===== config.mk =====
export PLATFORM = asap7
export DESIGN_NAME = cc_speedgenerator
export DESIGN_NICKNAME = d
export VERILOG_FILES = /design/src/rtl/cc_speedgenerator_pkg.sv /design/src/rtl/cc_speedgenerator_edgedetect.sv /design/src/rtl/cc_speedgenerator.sv
export SDC_FILE = /design/constraint.sdc
export NUM_CORES = 1
export LEC_CHECK = 0
export ABC_AREA = 1
export BUFFER_PORTS_ARGS = -buffer_cell BUFx4_ASAP7_75t_R
export CAP_MARGIN = 10
export CORE_MARGIN = 1
export CORE_UTILIZATION = 45
export CORNER = TC
export DETAILED_ROUTE_END_ITERATION = 8
export PLACE_DENSITY = 0.68
export SYNTH_ARGS = -nofsm -noshare
export SYNTH_HDL_FRONTEND = slang
export SYNTH_SLANG_ARGS = --single-unit

===== constraint.sdc =====
# times in ps, capacitances in fF
create_clock -name CC_SPEEDGENERATOR_CLOCK_50 -period 303 [get_ports CC_SPEEDGENERATOR_CLOCK_50]
set_input_delay 60.6 -clock CC_SPEEDGENERATOR_CLOCK_50 [delete_from_list [all_inputs] [get_ports CC_SPEEDGENERATOR_CLOCK_50]]
set_output_delay 60.6 -clock CC_SPEEDGENERATOR_CLOCK_50 [all_outputs]
set_load 1 [all_outputs]

===== src/rtl/cc_speedgenerator_pkg.sv =====
// Shared definitions for the speed generator: FSM state encoding, the default
// level-0 period and the level-to-limit mapping.
package cc_speedgenerator_pkg;

    // Level-0 period in clock cycles (one second at 50 MHz).
    localparam int unsigned DefaultBaseLimit = 32'd50000000;

    typedef enum logic [1:0] {
        StLoadSetup   = 2'd0,
        StLoadStrobe  = 2'd1,
        StLoadRelease = 2'd2,
        StRun         = 2'd3
    } state_e;

    // Each level halves the period. The caller truncates the result to the bus width.
    function automatic logic [63:0] limit_from_level(input logic [63:0] base,
                                                     input int unsigned level);
        return base >> level;
    endfunction

endpackage


===== src/rtl/cc_speedgenerator_edgedetect.sv =====
// Falling-edge detector with a sticky pending flag.
//   clk_i  : clock
//   rst_ni : synchronous active-low reset (history -> 1, pending -> 0)
//   sig_ni : active-low request input; its falling edge is the event
//   clr_i  : consume the request this cycle
//   req_o  : request seen (latched edge, or an edge arriving this very cycle)
module cc_speedgenerator_edgedetect (
    input  logic clk_i,
    input  logic rst_ni,
    input  logic sig_ni,
    input  logic clr_i,
    output logic req_o
);

    logic hist_q;
    logic pend_q;
    logic pend_d;
    logic fall;

    assign fall   = hist_q & ~sig_ni;
    // A fresh edge is visible at once so it can be serviced in the cycle it arrives.
    assign req_o  = pend_q | fall;
    // Clearing consumes everything seen this cycle, including a fresh edge.
    assign pend_d = clr_i ? 1'b0 : req_o;

    always_ff @(posedge clk_i) begin
        if (!rst_ni) begin
            hist_q <= 1'b1;
            pend_q <= 1'b0;
        end else begin
            hist_q <= sig_ni;
            pend_q <= pend_d;
        end
    end

endmodule


===== src/rtl/cc_speedgenerator.sv =====
// Speed generator: drives the period counter and level limit into the external
// speed comparator, strobes the limit load, and turns the comparator's match
// into a one-cycle tick.
//   CC_SPEEDGENERATOR_CLOCK_50          : clock
//   CC_SPEEDGENERATOR_RESET_InLow       : synchronous active-low reset
//   CC_SPEEDGENERATOR_levelUp_InLow     : level-up request (falling edge)
//   CC_SPEEDGENERATOR_levelReset_InLow  : back-to-level-0 request (falling edge)
//   CC_SPEEDGENERATOR_match_InLow       : comparator result, 0 when data >= limit
//   CC_SPEEDGENERATOR_data_OutBUS       : period counter
//   CC_SPEEDGENERATOR_limit_OutBUS      : limit of the current level
//   CC_SPEEDGENERATOR_loadSignal_OutLow : limit load strobe (falling edge captures)
//   CC_SPEEDGENERATOR_tick_OutHigh      : one pulse per elapsed period
//   CC_SPEEDGENERATOR_level_OutBUS      : current level
//   CC_SPEEDGENERATOR_busy_OutHigh      : load sequence in progress
module cc_speedgenerator
    import cc_speedgenerator_pkg::*;
#(
    parameter int unsigned SPEEDGENERATOR_DATAWIDTH  = 28,
    parameter int unsigned SPEEDGENERATOR_LEVELWIDTH = 3,
    parameter int unsigned SPEEDGENERATOR_MAXLEVEL   = 7,
    parameter int unsigned SPEEDGENERATOR_BASELIMIT  = DefaultBaseLimit
) (
    input  logic                                 CC_SPEEDGENERATOR_CLOCK_50,
    input  logic                                 CC_SPEEDGENERATOR_RESET_InLow,
    input  logic                                 CC_SPEEDGENERATOR_levelUp_InLow,
    input  logic                                 CC_SPEEDGENERATOR_levelReset_InLow,
    input  logic                                 CC_SPEEDGENERATOR_match_InLow,
    output logic [SPEEDGENERATOR_DATAWIDTH-1:0]  CC_SPEEDGENERATOR_data_OutBUS,
    output logic [SPEEDGENERATOR_DATAWIDTH-1:0]  CC_SPEEDGENERATOR_limit_OutBUS,
    output logic                                 CC_SPEEDGENERATOR_loadSignal_OutLow,
    output logic                                 CC_SPEEDGENERATOR_tick_OutHigh,
    output logic [SPEEDGENERATOR_LEVELWIDTH-1:0] CC_SPEEDGENERATOR_level_OutBUS,
    output logic                                 CC_SPEEDGENERATOR_busy_OutHigh
);

    localparam int unsigned DW = SPEEDGENERATOR_DATAWIDTH;
    localparam int unsigned LW = SPEEDGENERATOR_LEVELWIDTH;

    localparam logic [DW-1:0] BaseLimit = DW'(SPEEDGENERATOR_BASELIMIT);
    localparam logic [LW-1:0] MaxLevel  = LW'(SPEEDGENERATOR_MAXLEVEL);

    state_e        state_q, state_d;
    logic [DW-1:0] data_q,  data_d;
    logic [DW-1:0] limit_q, limit_d;
    logic [LW-1:0] level_q, level_d;
    logic          load_q,  load_d;
    logic          tick_q,  tick_d;

    logic          req_up;
    logic          req_rst;
    logic          req_clr;

    cc_speedgenerator_edgedetect u_edge_up (
        .clk_i  (CC_SPEEDGENERATOR_CLOCK_50),
        .rst_ni (CC_SPEEDGENERATOR_RESET_InLow),
        .sig_ni (CC_SPEEDGENERATOR_levelUp_InLow),
        .clr_i  (req_clr),
        .req_o  (req_up)
    );

    cc_speedgenerator_edgedetect u_edge_rst (
        .clk_i  (CC_SPEEDGENERATOR_CLOCK_50),
        .rst_ni (CC_SPEEDGENERATOR_RESET_InLow),
        .sig_ni (CC_SPEEDGENERATOR_levelReset_InLow),
        .clr_i  (req_clr),
        .req_o  (req_rst)
    );

    always_comb begin
        state_d = state_q;
        data_d  = data_q;
        limit_d = limit_q;
        level_d = level_q;
        load_d  = 1'b1;
        tick_d  = 1'b0;
        req_clr = 1'b0;

        unique case (state_q)
            StLoadSetup: begin
                data_d  = '0;
                load_d  = 1'b0;  // strobe is low for the whole LOAD_STROBE cycle
                state_d = StLoadStrobe;
            end
            StLoadStrobe: begin
                data_d  = '0;
                state_d = StLoadRelease;
            end
            StLoadRelease: begin
                data_d  = '0;
                state_d = StRun;
            end
            StRun: begin
                if (req_rst || req_up) begin
                    // A request abandons any pending match: the period restarts after reload.
                    req_clr = 1'b1;
                    if (req_rst) begin
                        level_d = '0;
                    end else if (level_q < MaxLevel) begin
                        level_d = level_q + 1'b1;
                    end
                    limit_d = DW'(limit_from_level(64'(BaseLimit), 32'(level_d)));
                    data_d  = '0;
                    state_d = StLoadSetup;
                end else if (!CC_SPEEDGENERATOR_match_InLow) begin
                    data_d = '0;
                    tick_d = 1'b1;
                end else begin
                    data_d = data_q + 1'b1;
                end
            end
            default: state_d = StLoadSetup;
        endcase
    end

    always_ff @(posedge CC_SPEEDGENERATOR_CLOCK_50) begin
        if (!CC_SPEEDGENERATOR_RESET_InLow) begin
            state_q <= StLoadSetup;
            data_q  <= '0;
            limit_q <= BaseLimit;
            level_q <= '0;
            load_q  <= 1'b1;
            tick_q  <= 1'b0;
        end else begin
            state_q <= state_d;
            data_q  <= data_d;
            limit_q <= limit_d;
            level_q <= level_d;
            load_q  <= load_d;
            tick_q  <= tick_d;
        end
    end

    assign CC_SPEEDGENERATOR_data_OutBUS       = data_q;
    assign CC_SPEEDGENERATOR_limit_OutBUS      = limit_q;
    assign CC_SPEEDGENERATOR_loadSignal_OutLow = load_q;
    assign CC_SPEEDGENERATOR_tick_OutHigh      = tick_q;
    assign CC_SPEEDGENERATOR_level_OutBUS      = level_q;
    assign CC_SPEEDGENERATOR_busy_OutHigh      = (state_q != StRun);

endmodule


==> impl_metrics.json, run 1 <==
{
  "ys_seq_area_frac": 0.3822,
  "dr_wl_m4_um": 78,
  "drt_iter0_markers": 55,
  "finalSetupViolCount": 0,
  "crit_chain": "INVx3, BUFx4",
  "cts_resized": 0,
  "areaGrowthSynthToFinish_pct": 19.14,
  "p_per_area_nw_per_um2": 8040,
  "num_io_pins": 67,
  "netlist_area_um2": 48.83,
  "wl_m2_um": 405,
  "stdcell_area_um2": 58.17,
  "critical_path_required_ps": 242,
  "viasPerCell": 5.860,
  "critPathMaxFanout": 8,
  "p_int_uw": 353.6,
  "period_share": 0.9053,
  "skew_ps": 6.706,
  "critPathBufInv": 2,
  "place_ws_ps": 10.83,
  "post-route-min-period_ps": 274.3,
  "ys_ff_latch": 64,
  "grt_pass1_wl_mm": 1.456,
  "netSwitchingFraction": 0.2439,
  "dieArea_um2": 154.2,
  "timing.final.max_slew_violations": 0,
  "max_slew_margin": 0.6952,
  "cts_root_buf": "BUFx2",
  "fmax_mhz": 3645,
  "ctsLongestPathBuffers": 2,
  "placed_cell_area_um2": 56.61,
  "crit_path_top_delay_cell": "DFFHQNx1",
  "grt_util_all_layers": 0.07439,
  "cts_sinks": 64,
  "path_delay_family": "flip-flops",
  "cp-start-kind": "register",
  "core-area_um2": 106.4,
  "rsz0062_at_grt": "no",
  "nets": 482,
  "ant_nets": 0,
  "cts_made_buffers": 9,
  "yosysTopAreaCell": "DFFHQNx1",
  "p_clk_frac": 0.363,
  "htreeDepth": 3,
  "wirelength_um": 895,
  "grt_max_degree": 26,
  "insertion_delay_ps": 64,
  "start_util": 0.4590,
  "grt_pass1_vias": 3148,
  "synth.distinct_cells": 29,
  "tns_ps": 0,
  "outcome": "complete, no violations",
  "die-height_um": 12.42,
  "synth.top_cell.area_share": 0.3822,
  "cp_data_arrival_time_ps": 214,
  "remaining_drc_errors": 0,
  "hp-class": "input port to register",
  "ys_top_cells_by_area": "DFFHQNx1, NAND2x1, NOR2x1, INVx1, AOI21x1",
  "critical_path_class": "register to output pin",
  "grt_overflow": 0,
  "clk_pin_slew_ps": 35,
  "wl_per_cell_um": 1.604,
  "wl_m3_um": 374,
  "p_leak_nw": 55.55,
  "postCtsSetupBuffers": 0,
  "dr.pass1.iters": 3,
  "post-route-util": 0.5469,
  "gp_congestion": 0.5333,
  "seqPwrFrac": 0.552,
  "cts_tree": "done",
  "worst_slew_pin_slew_ps": 97.55,
  "ir_drop_mv": 2.899,
  "syn_inst": 408,
  "hold_viol": 0,
  "synth_warnings": 1,
  "maxCapViolCount": 0,
  "dp_cells": 542,
  "n_antenna_cell": 0,
  "hold_buffers": 0,
  "p_switching_uw": 114.1,
  "cpPeakStageDelay_ps": 94,
  "comb_power_share": 0.085,
  "final_cells": 558,
  "fin_ws_ps": 28.68,
  "rows": 38,
  "layout-drive-gt1-share": 0.2718,
  "hpwl_um": 723.3,
  "end_kind": "output pin",
  "io_buffers": 64,
  "dieWidth_um": 12.42,
  "vias": 3270,
  "syn_area_per_cell_um2": 0.1197
}
final cells by class:
cell class              count  area [um2]
multi-input cells         248       24.71
clock inverters             1     0.07290
repair buffers             71       7.203
inverters                  81       3.732
well taps                  76       2.216
tie cells                   2     0.08748
flip-flops and latches     64       18.66
clock buffers              15       1.487
fillers                   613       48.20
Yosys cell counts:
cell	n
INVx1	72
DFFHQNx1	64
NAND2x1	64
NOR2x1	60
AND3x1	21
AOI21x1	18
OAI21x1	17
AO21x1	12
OA21x2	12
AND2x2	9
OAI22x1	7
INVx2	6
BUFx2	5
BUFx6f	5
NAND2x2	5
NAND3x1	5
NOR2x2	5
NOR3x1	4
OR2x2	3
OR3x1	3
BUFx4f	2
INVx3	2
AND4x1	1
AOI211x1	1
BUFx12f	1
BUFx3	1
INVx4	1
TIELOx1	1
XOR2x2	1
registers in the layout (all words and copies together) (netlist names):
name and cells:
CC_SPEEDGENERATOR_data_OutBUS 28, CC_SPEEDGENERATOR_limit_OutBUS 26, CC_SPEEDGENERATOR_level_OutBUS 2, state_q 2, CC_SPEEDGENERATOR_loadSignal_OutLow 1, CC_SPEEDGENERATOR_tick_OutHigh 1
u_edge_rst.hist_q 1, u_edge_rst.pend_q 1, u_edge_up.hist_q 1, u_edge_up.pend_q 1
metrics by stage:
stage          power [mW]  hold slack [ps]
5_1_grt            0.4798            6.073
3_5_place_dp       0.3091            51.65
2_1_floorplan      0.2988            49.49
3_3_place_gp       0.3090            51.16
4_1_cts            0.4699            10.22
6_report           0.4677            12.35
power groups by stage:
stage	registers [mW]	clock network [mW]	logic (mW)
4_1_cts	0.258	0.172	0.0399
2_1_floorplan	0.269	0	0.0300
5_1_grt	0.259	0.179	0.0420
3_5_place_dp	0.269	0	0.0398
6_report	0.258	0.170	0.0396
3_3_place_gp	0.269	0	0.0396
kinds of logic (layout without fill, tap and decap cells):
logic type	Yosys count	after routing	synth area share
simple gates	180	180	0.3482
compound gates	67	67	0.1547
flops	64	64	0.3822
buf+inv	95	168	0.1108
other cells	1	2	0.0008958
xor+xnor	1	1	0.003285
per-layer routing:
metal | global-route usage | vias up | share of wire
M1 | - | 1377 | -
M2 | 0.1847 | 1689 | 0.45
M3 | 0.1269 | 150 | 0.42
M4 | 0.03053 | 54 | 0.087
M5 | 0.02613 | 0 | 0.041
M6 | 0 | 0 | 0
M7 | 0 | - | 0
final timing paths:
kind | to | slack, ps | cells after the start | startpoint
worst max-delay path | CC_SPEEDGENERATOR_level_OutBUS[2] | 29 | 2 | CC_SPEEDGENERATOR_limit_OutBUS[8]
worst min-delay path | CC_SPEEDGENERATOR_tick_OutHigh | 12 | 2 | CC_SPEEDGENERATOR_match_InLow
worst max register to register | CC_SPEEDGENERATOR_limit_OutBUS[1] | 39 | 6 | u_edge_rst.pend_q
worst min register to register | CC_SPEEDGENERATOR_limit_OutBUS[3] | 51 | 1 | CC_SPEEDGENERATOR_limit_OutBUS[3]
layout by cell type, fill, tap and decap left out:
master    synthesis  final
AND2x2            9      9
AND3x1           21     21
AND4x1            1      1
AO21x1           12     12
AOI211x1          1      1
AOI21x1          18     18
BUFx10            0      3
BUFx2             5     12
BUFx3             1      6
BUFx4             0     64
BUFx6f            5      1
DFFHQNx1         64     64
INVx1            72     72
INVx2             6      6
INVx3             2      3
INVx4             1      1
NAND2x1          64     64
NAND2x2           5      5
NAND3x1           5      5
NOR2x1           60     60
NOR2x2            5      5
NOR3x1            4      4
OA21x2           12     12
OAI21x1          17     17
OAI22x1           7      7
OR2x2             3      3
OR3x1             3      3
TIELOx1           1      2
XOR2x2            1      1
Note: power is estimated with default switching activity, not from simulation.
==> run 2, diff against run 1 <==
--- a/config.mk
+++ b/config.mk
@@ -12,7 +12,7 @@
 export CORE_UTILIZATION = 45
 export CORNER = TC
 export DETAILED_ROUTE_END_ITERATION = 8
-export PLACE_DENSITY = 0.68
+export PLACE_DENSITY = 0.7
 export SYNTH_ARGS = -nofsm -noshare
 export SYNTH_HDL_FRONTEND = slang
 export SYNTH_SLANG_ARGS = --single-unit
==> constraint.sdc (replaced) <==
# times in ps, capacitances in fF
create_clock -name CC_SPEEDGENERATOR_CLOCK_50 -period 250 [get_ports CC_SPEEDGENERATOR_CLOCK_50]
set_input_delay 50 -clock CC_SPEEDGENERATOR_CLOCK_50 [delete_from_list [all_inputs] [get_ports CC_SPEEDGENERATOR_CLOCK_50]]
set_output_delay 50 -clock CC_SPEEDGENERATOR_CLOCK_50 [all_outputs]
set_load 1 [all_outputs]
==> run 2 against run 1 <==
Combinational power grew 34%; clock skew grew 0.31 ps; hold slack gained 1.7 ps; non-clock buffer count grew 30; register-to-register slack lost 28 ps; clock-buffer cell count shrank 2; clock power grew 10%; design area grew 4.8%; core utilization grew 2.6 points; first-iteration DRC count shrank 20%; sequential share of layout area shrank 1.5 points; largest power group unchanged.
==> impl_metrics.json, run 2 (synthesis gave the netlist of run 1 again) <==
{
  "htreeDepth": 3,
  "rows": 38,
  "dieWidth_um": 12.42,
  "outcome": "complete, no violations",
  "placed_cell_area_um2": 58.54,
  "n_antenna_cell": 0,
  "vias": 3383,
  "viasPerCell": 5.763,
  "stdcell_area_um2": 60.96,
  "crit_chain": "INVx2, BUFx6f, NAND2x2, AOI21x1, NOR2x1, INVx2, NAND2x1, AOI21x1",
  "critical_path_required_ps": 301,
  "gp_congestion": 0.5282,
  "p_per_area_nw_per_um2": 9062,
  "cts_made_buffers": 9,
  "mostFrequentLayoutCell": "INVx1",
  "period_share": 0.9562,
  "finalSetupViolCount": 0,
  "grt_util_all_layers": 0.07553,
  "cpPeakStageDelay_ps": 73,
  "grt_pass1_wl_mm": 1.461,
  "hpwl_um": 732.3,
  "tns_ps": 0,
  "crit_path_top_delay_cell": "DFFHQNx1",
  "maxCapViolCount": 0,
  "p_switching_uw": 138.5,
  "critical_path_class": "register to register",
  "io_buffers": 64,
  "cts_sinks": 64,
  "fillers": 604,
  "wl_per_cell_um": 1.547,
  "core-area_um2": 106.4,
  "drt_iter0_markers": 44,
  "nets": 512,
  "post-route-util": 0.5731,
  "path_delay_family": "flip-flops",
  "timing.final.max_slew_violations": 0,
  "grt_pass1_vias": 3259,
  "hold_viol": 0,
  "critPathBufInv": 3,
  "final_cells": 587,
  "post-route-min-period_ps": 239.0,
  "clk_pin_slew_ps": 34,
  "grt_max_degree": 26,
  "fin_ws_ps": 10.96,
  "critPathMaxFanout": 4,
  "end_kind": "register",
  "mostFrequentLayoutCells": "INVx1, DFFHQNx1, NAND2x1",
  "cts_tree": "done",
  "fmax_mhz": 4183,
  "ant_nets": 0,
  "num_io_pins": 67,
  "place_ws_ps": -2.380,
  "worst_slew_pin_slew_ps": 82.43,
  "largest_reg_flops": 28,
  "seqPwrFrac": 0.566,
  "die-height_um": 12.42,
  "dieArea_um2": 154.2,
  "ctsLongestPathBuffers": 2,
  "p_leak_nw": 61.71,
  "skew_ps": 7.014,
  "cp_data_arrival_time_ps": 290,
  "insertion_delay_ps": 65,
  "cp-start-kind": "register",
  "netSwitchingFraction": 0.2508,
  "cts_root_buf": "BUFx2",
  "grt_overflow": 0,
  "dp_cells": 562,
  "p_clk_frac": 0.338,
  "ir_drop_mv": 4.093,
  "remaining_drc_errors": 0,
  "comb_power_share": 0.096,
  "dr.pass1.iters": 3,
  "layout-drive-gt1-share": 0.3170,
  "p_int_uw": 413.8,
  "wirelength_um": 908,
  "areaGrowthSynthToFinish_pct": 24.84,
  "max_slew_margin": 0.7424,
  "hp-class": "input port to register",
  "start_util": 0.4590
}
run 2: cell count changes in the layout (fill, tap and decap cells not counted), sizes merged:
cell	previous run	this run
INV	82	83
BUF	86	114
run 2: area by class of cell:
cell class | instances | area (um2) | share of cell area
Inverter | 81 | 3.747 | 0.06147
Clock buffer | 13 | 1.210 | 0.01985
Timing Repair Buffer | 101 | 10.12 | 0.1660
Multi-Input combinational cell | 248 | 24.77 | 0.4064
Clock inverter | 2 | 0.1458 | 0.002392
Tap cell | 76 | 2.216 | 0.03635
Tie cell | 2 | 0.08748 | 0.001435
Sequential cell | 64 | 18.66 | 0.3061
run 2: power by group through the flow:
stage | clock network, mW | registers (mW) | logic [mW]
after floorplan | 0 | 0.326 | 0.0363
after global placement | 0 | 0.326 | 0.0513
after detailed placement | 0 | 0.326 | 0.0515
after CTS | 0.190 | 0.313 | 0.0519
after global routing | 0.201 | 0.313 | 0.0560
final | 0.187 | 0.313 | 0.0530
run 2: final timing paths:
check | startpoint | end | slack [ps] | cells after the start
worst min register to register | CC_SPEEDGENERATOR_limit_OutBUS[24] | CC_SPEEDGENERATOR_limit_OutBUS[24] | 51 | 1
worst max-delay path | CC_SPEEDGENERATOR_level_OutBUS[1] | CC_SPEEDGENERATOR_limit_OutBUS[10] | 11 | 8
worst min-delay path | CC_SPEEDGENERATOR_levelUp_InLow | u_edge_up.hist_q | 14 | 2
worst max register to register | CC_SPEEDGENERATOR_level_OutBUS[1] | CC_SPEEDGENERATOR_limit_OutBUS[10] | 11 | 8
run 2: per-layer routing:
layer | global-route usage | wire length, um | vias up
M1 | - | - | 1436
M2 | 0.1631 | 372 | 1746
M3 | 0.1441 | 421 | 147
M4 | 0.03079 | 70 | 54
M5 | 0.03375 | 44 | 0
M6 | 0 | 0 | 0
M7 | 0 | 0 | -
run 2: timing repair:
item                       in CTS  in global routing
setup buffers                   0                  9
hold endpoints to repair        1                  0
hold buffers                    1                  0
setup endpoints to repair       0                  7
resized for setup               0                  3
run 2: metrics by stage:
step | hold slack, ps | power, mW
floorplan | 47.41 | 0.3621
global placement | 50.97 | 0.3776
detailed placement | 51.58 | 0.3777
CTS | 11.10 | 0.5546
global route | 4.228 | 0.5698
finish | 14.00 | 0.5524
